## src/rtl/difftest_event_pkg.sv

```systemverilog
// difftest_event_pkg: shared redirect event record and width constants
package difftest_event_pkg;
  localparam int PC_W  = 64;
  localparam int ID_W  = 64;
  localparam int SEQ_W = 32;
  typedef struct packed {
    logic [7:0]       coreid;
    logic [PC_W-1:0]  pc;
    logic [PC_W-1:0]  target_pc;
    logic [ID_W-1:0]  checkpoint_id;
    logic [SEQ_W-1:0] seq;
  } redirect_event_t;
endpackage

```

## src/rtl/difftest_event_fifo.sv

```systemverilog
// difftest_event_fifo: multi-write, single-read FIFO of redirect events
module difftest_event_fifo
  import difftest_event_pkg::*;
#(
  parameter int NUM_CH = 2,
  parameter int DEPTH  = 8
) (
  input  logic                     clk,
  input  logic                     rst_n,
  input  logic                     flush_i,
  input  logic [NUM_CH-1:0]        wr_en_i,
  input  redirect_event_t          wr_data_i [NUM_CH],
  input  logic                     pop_i,
  output redirect_event_t          rd_data_o,
  output logic [$clog2(DEPTH):0]   count_o
);
  localparam int AW = $clog2(DEPTH);
  localparam int CW = AW + 1;
  redirect_event_t mem_q [DEPTH];
  logic [AW-1:0] wptr_q, rptr_q;
  logic [CW-1:0] count_q, n_wr;
  logic [AW-1:0] woff [NUM_CH];
  // enabled ports land in consecutive slots, ordered by port index
  always_comb begin
    n_wr = '0;
    for (int j = 0; j < NUM_CH; j++) begin
      woff[j] = wptr_q + AW'(n_wr);
      n_wr = n_wr + CW'(wr_en_i[j]);
    end
  end
  // storage, pointers and occupancy; flush only resets bookkeeping
  always_ff @(posedge clk or negedge rst_n) begin
    if (!rst_n) begin
      for (int i = 0; i < DEPTH; i++) mem_q[i] <= '0;
      wptr_q  <= '0;
      rptr_q  <= '0;
      count_q <= '0;
    end else if (flush_i) begin
      wptr_q  <= '0;
      rptr_q  <= '0;
      count_q <= '0;
    end else begin
      for (int j = 0; j < NUM_CH; j++)
        if (wr_en_i[j]) mem_q[woff[j]] <= wr_data_i[j];
      wptr_q  <= wptr_q + AW'(n_wr);
      rptr_q  <= rptr_q + AW'(pop_i);
      count_q <= count_q + n_wr - CW'(pop_i);
    end
  end
  assign rd_data_o = mem_q[rptr_q];
  assign count_o   = count_q;
endmodule

```

## src/rtl/difftest_runahead_redirect_queue.sv

```systemverilog
// difftest_runahead_redirect_queue: stamps, queues and checks multi-channel redirect events
module difftest_runahead_redirect_queue #(
  parameter int NUM_CH = 2,
  parameter int DEPTH  = 8,
  parameter int PC_W   = difftest_event_pkg::PC_W,
  parameter int ID_W   = difftest_event_pkg::ID_W,
  parameter int SEQ_W  = difftest_event_pkg::SEQ_W,
  parameter int OVF_W  = 16
) (
  input  logic                     io_clock,
  input  logic                     io_reset_n,
  input  logic [7:0]               io_coreid,
  input  logic                     io_flush,
  input  logic [NUM_CH-1:0]        io_in_valid,
  input  logic [NUM_CH*PC_W-1:0]   io_in_pc,
  input  logic [NUM_CH*PC_W-1:0]   io_in_target_pc,
  input  logic [NUM_CH*ID_W-1:0]   io_in_checkpoint_id,
  output logic                     io_out_valid,
  input  logic                     io_out_ready,
  output logic [7:0]               io_out_coreid,
  output logic [PC_W-1:0]          io_out_pc,
  output logic [PC_W-1:0]          io_out_target_pc,
  output logic [ID_W-1:0]          io_out_checkpoint_id,
  output logic [SEQ_W-1:0]         io_out_seq,
  output logic [$clog2(DEPTH):0]   io_count,
  output logic                     io_full,
  output logic [OVF_W-1:0]         io_overflow_cnt,
  output logic                     io_order_err
);
  import difftest_event_pkg::*;
  localparam int CW = $clog2(DEPTH) + 1;
  logic [SEQ_W-1:0] seq_q, seq_d;
  logic [OVF_W-1:0] ovf_q, ovf_d;
  logic [OVF_W:0]   ovf_sum;
  logic [ID_W-1:0]  last_q, last_d, id_c;
  logic             have_q, have_d, err_q, err_d, deq;
  logic [CW-1:0]    count;
  logic [CW:0]      free, acc;
  logic [2:0]       drop;
  logic [NUM_CH-1:0] wr_en;
  redirect_event_t  wr_data [NUM_CH];
  redirect_event_t  head;
  assign deq  = io_out_valid & io_out_ready;
  assign free = (CW+1)'(DEPTH) - {1'b0, count} + (CW+1)'(deq);
  // accept the first `free` valid channels in order; stamp, order-check, count drops
  always_comb begin
    wr_en  = '0;
    acc    = '0;
    drop   = '0;
    last_d = last_q;
    have_d = have_q;
    err_d  = err_q;
    id_c   = '0;
    for (int i = 0; i < NUM_CH; i++) begin
      wr_data[i] = '0;
      id_c = io_in_checkpoint_id[i*ID_W +: ID_W];
      if (io_in_valid[i] && !io_flush) begin
        if (acc < free) begin
          wr_en[i]   = 1'b1;
          wr_data[i] = '{coreid: io_coreid, pc: io_in_pc[i*PC_W +: PC_W],
                         target_pc: io_in_target_pc[i*PC_W +: PC_W],
                         checkpoint_id: id_c, seq: seq_q + SEQ_W'(acc)};
          err_d  = err_d | (have_d & (id_c <= last_d));
          last_d = id_c;
          have_d = 1'b1;
          acc    = acc + (CW+1)'(1);
        end else begin
          drop = drop + 3'd1;
        end
      end
    end
    seq_d   = seq_q + SEQ_W'(acc);
    ovf_sum = {1'b0, ovf_q} + (OVF_W+1)'(drop);
    ovf_d   = ovf_sum[OVF_W] ? '1 : ovf_sum[OVF_W-1:0];
  end
  // sequence, overflow and ordering state survive flush
  always_ff @(posedge io_clock or negedge io_reset_n) begin
    if (!io_reset_n) begin
      seq_q  <= '0;
      ovf_q  <= '0;
      last_q <= '0;
      have_q <= 1'b0;
      err_q  <= 1'b0;
    end else begin
      seq_q  <= seq_d;
      ovf_q  <= ovf_d;
      last_q <= last_d;
      have_q <= have_d;
      err_q  <= err_d;
    end
  end
  difftest_event_fifo #(.NUM_CH(NUM_CH), .DEPTH(DEPTH)) u_fifo (
    .clk       (io_clock),
    .rst_n     (io_reset_n),
    .flush_i   (io_flush),
    .wr_en_i   (wr_en),
    .wr_data_i (wr_data),
    .pop_i     (deq),
    .rd_data_o (head),
    .count_o   (count)
  );
  assign io_out_valid         = count != '0;
  assign io_out_coreid        = head.coreid;
  assign io_out_pc            = head.pc;
  assign io_out_target_pc     = head.target_pc;
  assign io_out_checkpoint_id = head.checkpoint_id;
  assign io_out_seq           = head.seq;
  assign io_count             = count;
  assign io_full              = count == CW'(DEPTH);
  assign io_overflow_cnt      = ovf_q;
  assign io_order_err         = err_q;
endmodule

```

## config.mk

```make
export PLATFORM = asap7
export DESIGN_NAME = difftest_runahead_redirect_queue
export DESIGN_NICKNAME = d
export VERILOG_FILES = /design/src/rtl/difftest_event_pkg.sv /design/src/rtl/difftest_event_fifo.sv /design/src/rtl/difftest_runahead_redirect_queue.sv
export SDC_FILE = /design/constraint.sdc
export NUM_CORES = 2
export LEC_CHECK = 0
export ABC_AREA = 1
export BUFFER_PORTS_ARGS = -buffer_cell BUFx2_ASAP7_75t_R
export CAP_MARGIN = 20
export CORE_MARGIN = 1.5
export CORE_UTILIZATION = 25
export CORNER = TC
export DETAILED_ROUTE_END_ITERATION = 7
export PLACE_DENSITY = 0.49
export SYNTH_ARGS = -nofsm -noshare
export SYNTH_HDL_FRONTEND = slang
export SYNTH_SLANG_ARGS = --single-unit
```

## constraint.sdc

```tcl
# times in ps, capacitances in fF
create_clock -name io_clock -period 580 [get_ports io_clock]
set_input_delay 29 -clock io_clock [delete_from_list [all_inputs] [get_ports io_clock]]
set_output_delay 29 -clock io_clock [all_outputs]
set_load 1 [all_outputs]
```

==> summary.md <==
| Metric | Value |
|---|---|
| Final std cells w/o fill | around 18000 |
| CP dominant cell by count | NOR2x2 |
| Fin Clk Skew | between 15 and 20 ps |
| Cell count after placement | about 15000 |
| Ys async rst share | 100.0% |
| # setup viols final | 17 |
| Total CTS buffers | 125 |
| Routed WL | 68.18 mm |
| Via count | 151600 |
| Most Crowded Layer GR | M2 |
| Nets@finish | 17660 |
| Post-route ant nets | 0 |
| Crit. End Element | flip-flop |
| Iteration count of the initial detailed-routing pass | 5 |
| M2 Usage GRT | between 20% and 30% |
| M4 Usage GRT | just under 3% |
| DR WL/cell | around 3.7 microns |
| Fin worst setup slack | -26.61 ps |
| Data required time of the worst path | 697 ps |
| Die width | 84.72 microns |
| Startpoint types | flip-flop |
| Post-synthesis cell count | 12250 |
| M4 wire length | 8.204 mm |
| Most frequent cells in the layout | AO21x1 (3963), BUFx2 (3527), DFFASRHQNx1 (1980), TIEHIx1 (1980), INVx1 (1466) |
| Io pins | 653 |
| Root Buffer | BUFx16f |
| Mapped Area | 1669 sq um |
| M3 WL post-DR | about 33 mm |
| Gpl congestion | between 0.5 and 0.6 |
| Die ar. | 7177 sq um |
| Die Y | 84.72 microns |
| TNS Setup | -308.3 ps |
| Detailed placement HPWL | just under 40 mm |
| Row cnt | just over 300 |
| FF+latch count, synth | 1980 |
| M2 wire length | ~25 mm |
| Status | complete, but fails checks |
| Worst Path Arrival | 723 ps |
| CTS H-tree lvls | 3 |
| YS warnings | 1 |
| Layout cell share with drive strength beyond 1 | 27.31% |
| Pin count of the biggest net entering global routing | between 100 and 150 |
| DRC violations left | 0 |
| Distinct cells, synth | 46 |
| Overall Global Routing Usage | 10.77% |
| Maxcap violations | 0 |
| Top FF cell, synth | DFFASRHQNx1 |
| CP max FO | 65 |
| Clock latency at the later pin of the worst-skew pair | between 100 and 150 ps |
| Initial core utilization | between 20% and 30% |
| ANT cells | 0 |
| Critical path class | reg2reg |
| Initial DRC Count | between 3000 and 4000 |
| Dominant cells by area after synthesis | DFFASRHQNx1 (45%), AO21x1 (21%), AO22x1 (9.3%), BUFx2 (4.6%), NOR2x1 (4.1%) |
| Vias in the first global route | about 130k |
| CTS tree | done |
| Seq/Total Area, Yosys | between 40 and 50% |
| Core Area | roughly 6700 sq um |
| First-pass GRT wire length | between 90 and 100 mm |
| Final core occ | a little under a third |
| Total grt overflow | 0 |
| Slowest cell on crit path | DFFASRHQNx1 |
| Global Route M3 Usage | 22.23% |
| Via density | a little over 8 |
| Final Cycle Share | 104.6% |
| Least-Margin Pin Slew | around 420 ps |
| Layout area overhead | 25.36% |
| Max Buffers Root-to-Sink | 4 |
| Peak VDD IR | between 4000 and 5000 uV |
| Slew margin rel. | -31.08% |
| RSZ-0062 raised after global routing | yes |
| FMAX | 1649 MHz |
| Hold Fails Final Rpt | 0 |
| Yosys top cell area share | around 45% |
| Slew Viols, Final | 71 |
| Commonest non-fill, non-tap cell in the layout | AO21x1 |
| Min Hold Slack | between 30 and 40 ps |
| Clock Sinks | 1980 |
| PwrDens | 8496 nW/um^2 |
| Yosys top cell by area | DFFASRHQNx1 |
| Crit-path cells | NAND2x2, OAI21x1, XOR2x2, NOR2x2, NOR2x2, AND2x4, XOR2x2, NAND2x2, NOR2x2, BUFx24, BUFx12f, AO221x1 |
| Max stage delay on crit path | 79 ps |
| Syn Area/Cell | around 0.14 sq um |
| Hold Crit Class | in2reg |
| Post-layout minimum cycle time | between 600 and 700 ps |
| CTS clock-pin slew for the worst setup and hold paths | between 15 and 20 ps |
| Failing checks | max-slew violations, negative setup slack |
| Lkg Pwr | 1.564 uW |
| Port Buffers | around 650 |
[worst paths after layout]
kind                                   start                  to  slack (ps)  cells after the start
max                        u_fifo.count_o[0]  u_fifo.mem_q[1132]         -27                     12
min                             io_in_pc[34]   u_fifo.mem_q[194]          33                      8
max reg2reg                u_fifo.count_o[0]  u_fifo.mem_q[1132]         -27                     12
min reg2reg                u_fifo.mem_q[944]   u_fifo.mem_q[944]          57                      1
max in group asynchronous         io_reset_n          last_q[49]         310                     10
min in group asynchronous         io_reset_n   u_fifo.mem_q[485]          37                      6
[layout make-up]
class / count / area, sq um
Clock buffer: 185 / 62.84
Clock inverter: 44 / 4.855
Fill cell: 31090 / 4569
Inverter: 1484 / 65.57
Multi-Input combinational cell: 7628 / 764.6
Sequential cell: 1980 / 750.6
Tap cell: 1060 / 30.91
Tie cell: 1980 / 86.61
Timing Repair Buffer: 4065 / 326.7
[Yosys cell counts, types with 2 or more instances]
cell         number
OAI22x1           8
NOR2x2           13
AND2x2          175
OR2x2             8
NAND2x1         430
AOI21x1          33
AND5x1            8
BUFx4f           20
AO21x1         3964
MAJx2             5
BUFx12f          13
FAx1              2
OR3x1           153
AO221x1         461
NOR2x1          779
AOI22x1          18
NAND3x1          10
BUFx3            58
AO22x1         1178
XOR2x2           87
INVx2            10
AO32x1           22
OR4x1             5
BUFx2          1061
INVx3             3
INVx1          1471
OA22x2            3
AND4x1           11
XNOR2x2          37
DFFASRHQNx1    1980
OAI21x1          48
BUFx6f            7
NOR3x1            4
OA21x2           68
AND3x1           68
NAND2x2           4
OA211x2          18
[cell families after synthesis]
| logic type | synth area share (%) |
|---|---|
| buf+inv | 9.245 |
| compound gates | 35.61 |
| flops | 44.96 |
| simple gates | 8.923 |
| other cells | 0.002620 |
| xor+xnor | 1.191 |
| fa+ha+maj | 0.06376 |
[routing by layer]
| metal | up-vias | share of wire [%] |
|---|---|---|
| M7 | - | 0.0044 |
| M6 | 2 | 0.0029 |
| M5 | 6 | 2.5 |
| M4 | 1020 | 12 |
| M3 | 11880 | 49 |
| M2 | 88070 | 37 |
| M1 | 50570 | - |
[power breakdown]
group | leakage, uW | switching, uW | internal [uW]
Clock | 0.105 | 1640 | 2440
Sequential | 0.336 | 900 | 5640
Combinational | 1.12 | 3490 | 3660
Total | 1.56 | 6030 | 11700
[flip-flops by register name, summed over array words and instances (netlist names)]
register,count
have_q,1
io_order_err,1
io_overflow_cnt,16
last_q,64
seq_q,32
u_fifo.count_o,4
u_fifo.mem_q,1856
u_fifo.rptr_q,3
u_fifo.wptr_q,3
[timing repair]
item,CTS,global route
endpoints found under the setup margin,105,477
gates cloned,4,23
setup buffers,1,26
hold buffers,2857,0
pin swaps,0,11
hold endpoints to repair,2726,0
[stage by stage]
stage	total power, uW	setup WS, ps	cell area, sq um
6_report	17780	-26.61	2093
5_1_grt	18360	-32.02	2093
4_1_cts	17650	-8.953	2081
3_5_place_dp	13070	13.42	1803
3_3_place_gp	13060	13.22	1803
2_1_floorplan	11520	65.61	1756
[worst max-delay path, delay by kind of cell, from the launching register on]
kind,cells,cell delay (ps)
AND/OR/NAND/NOR,6,134
buffers and inverters,2,106
XOR/XNOR,2,87
flip-flops,1,79
AO/OA/AOI/OAI,2,47
No activity file was read; power rests on OpenSTA's default activity.
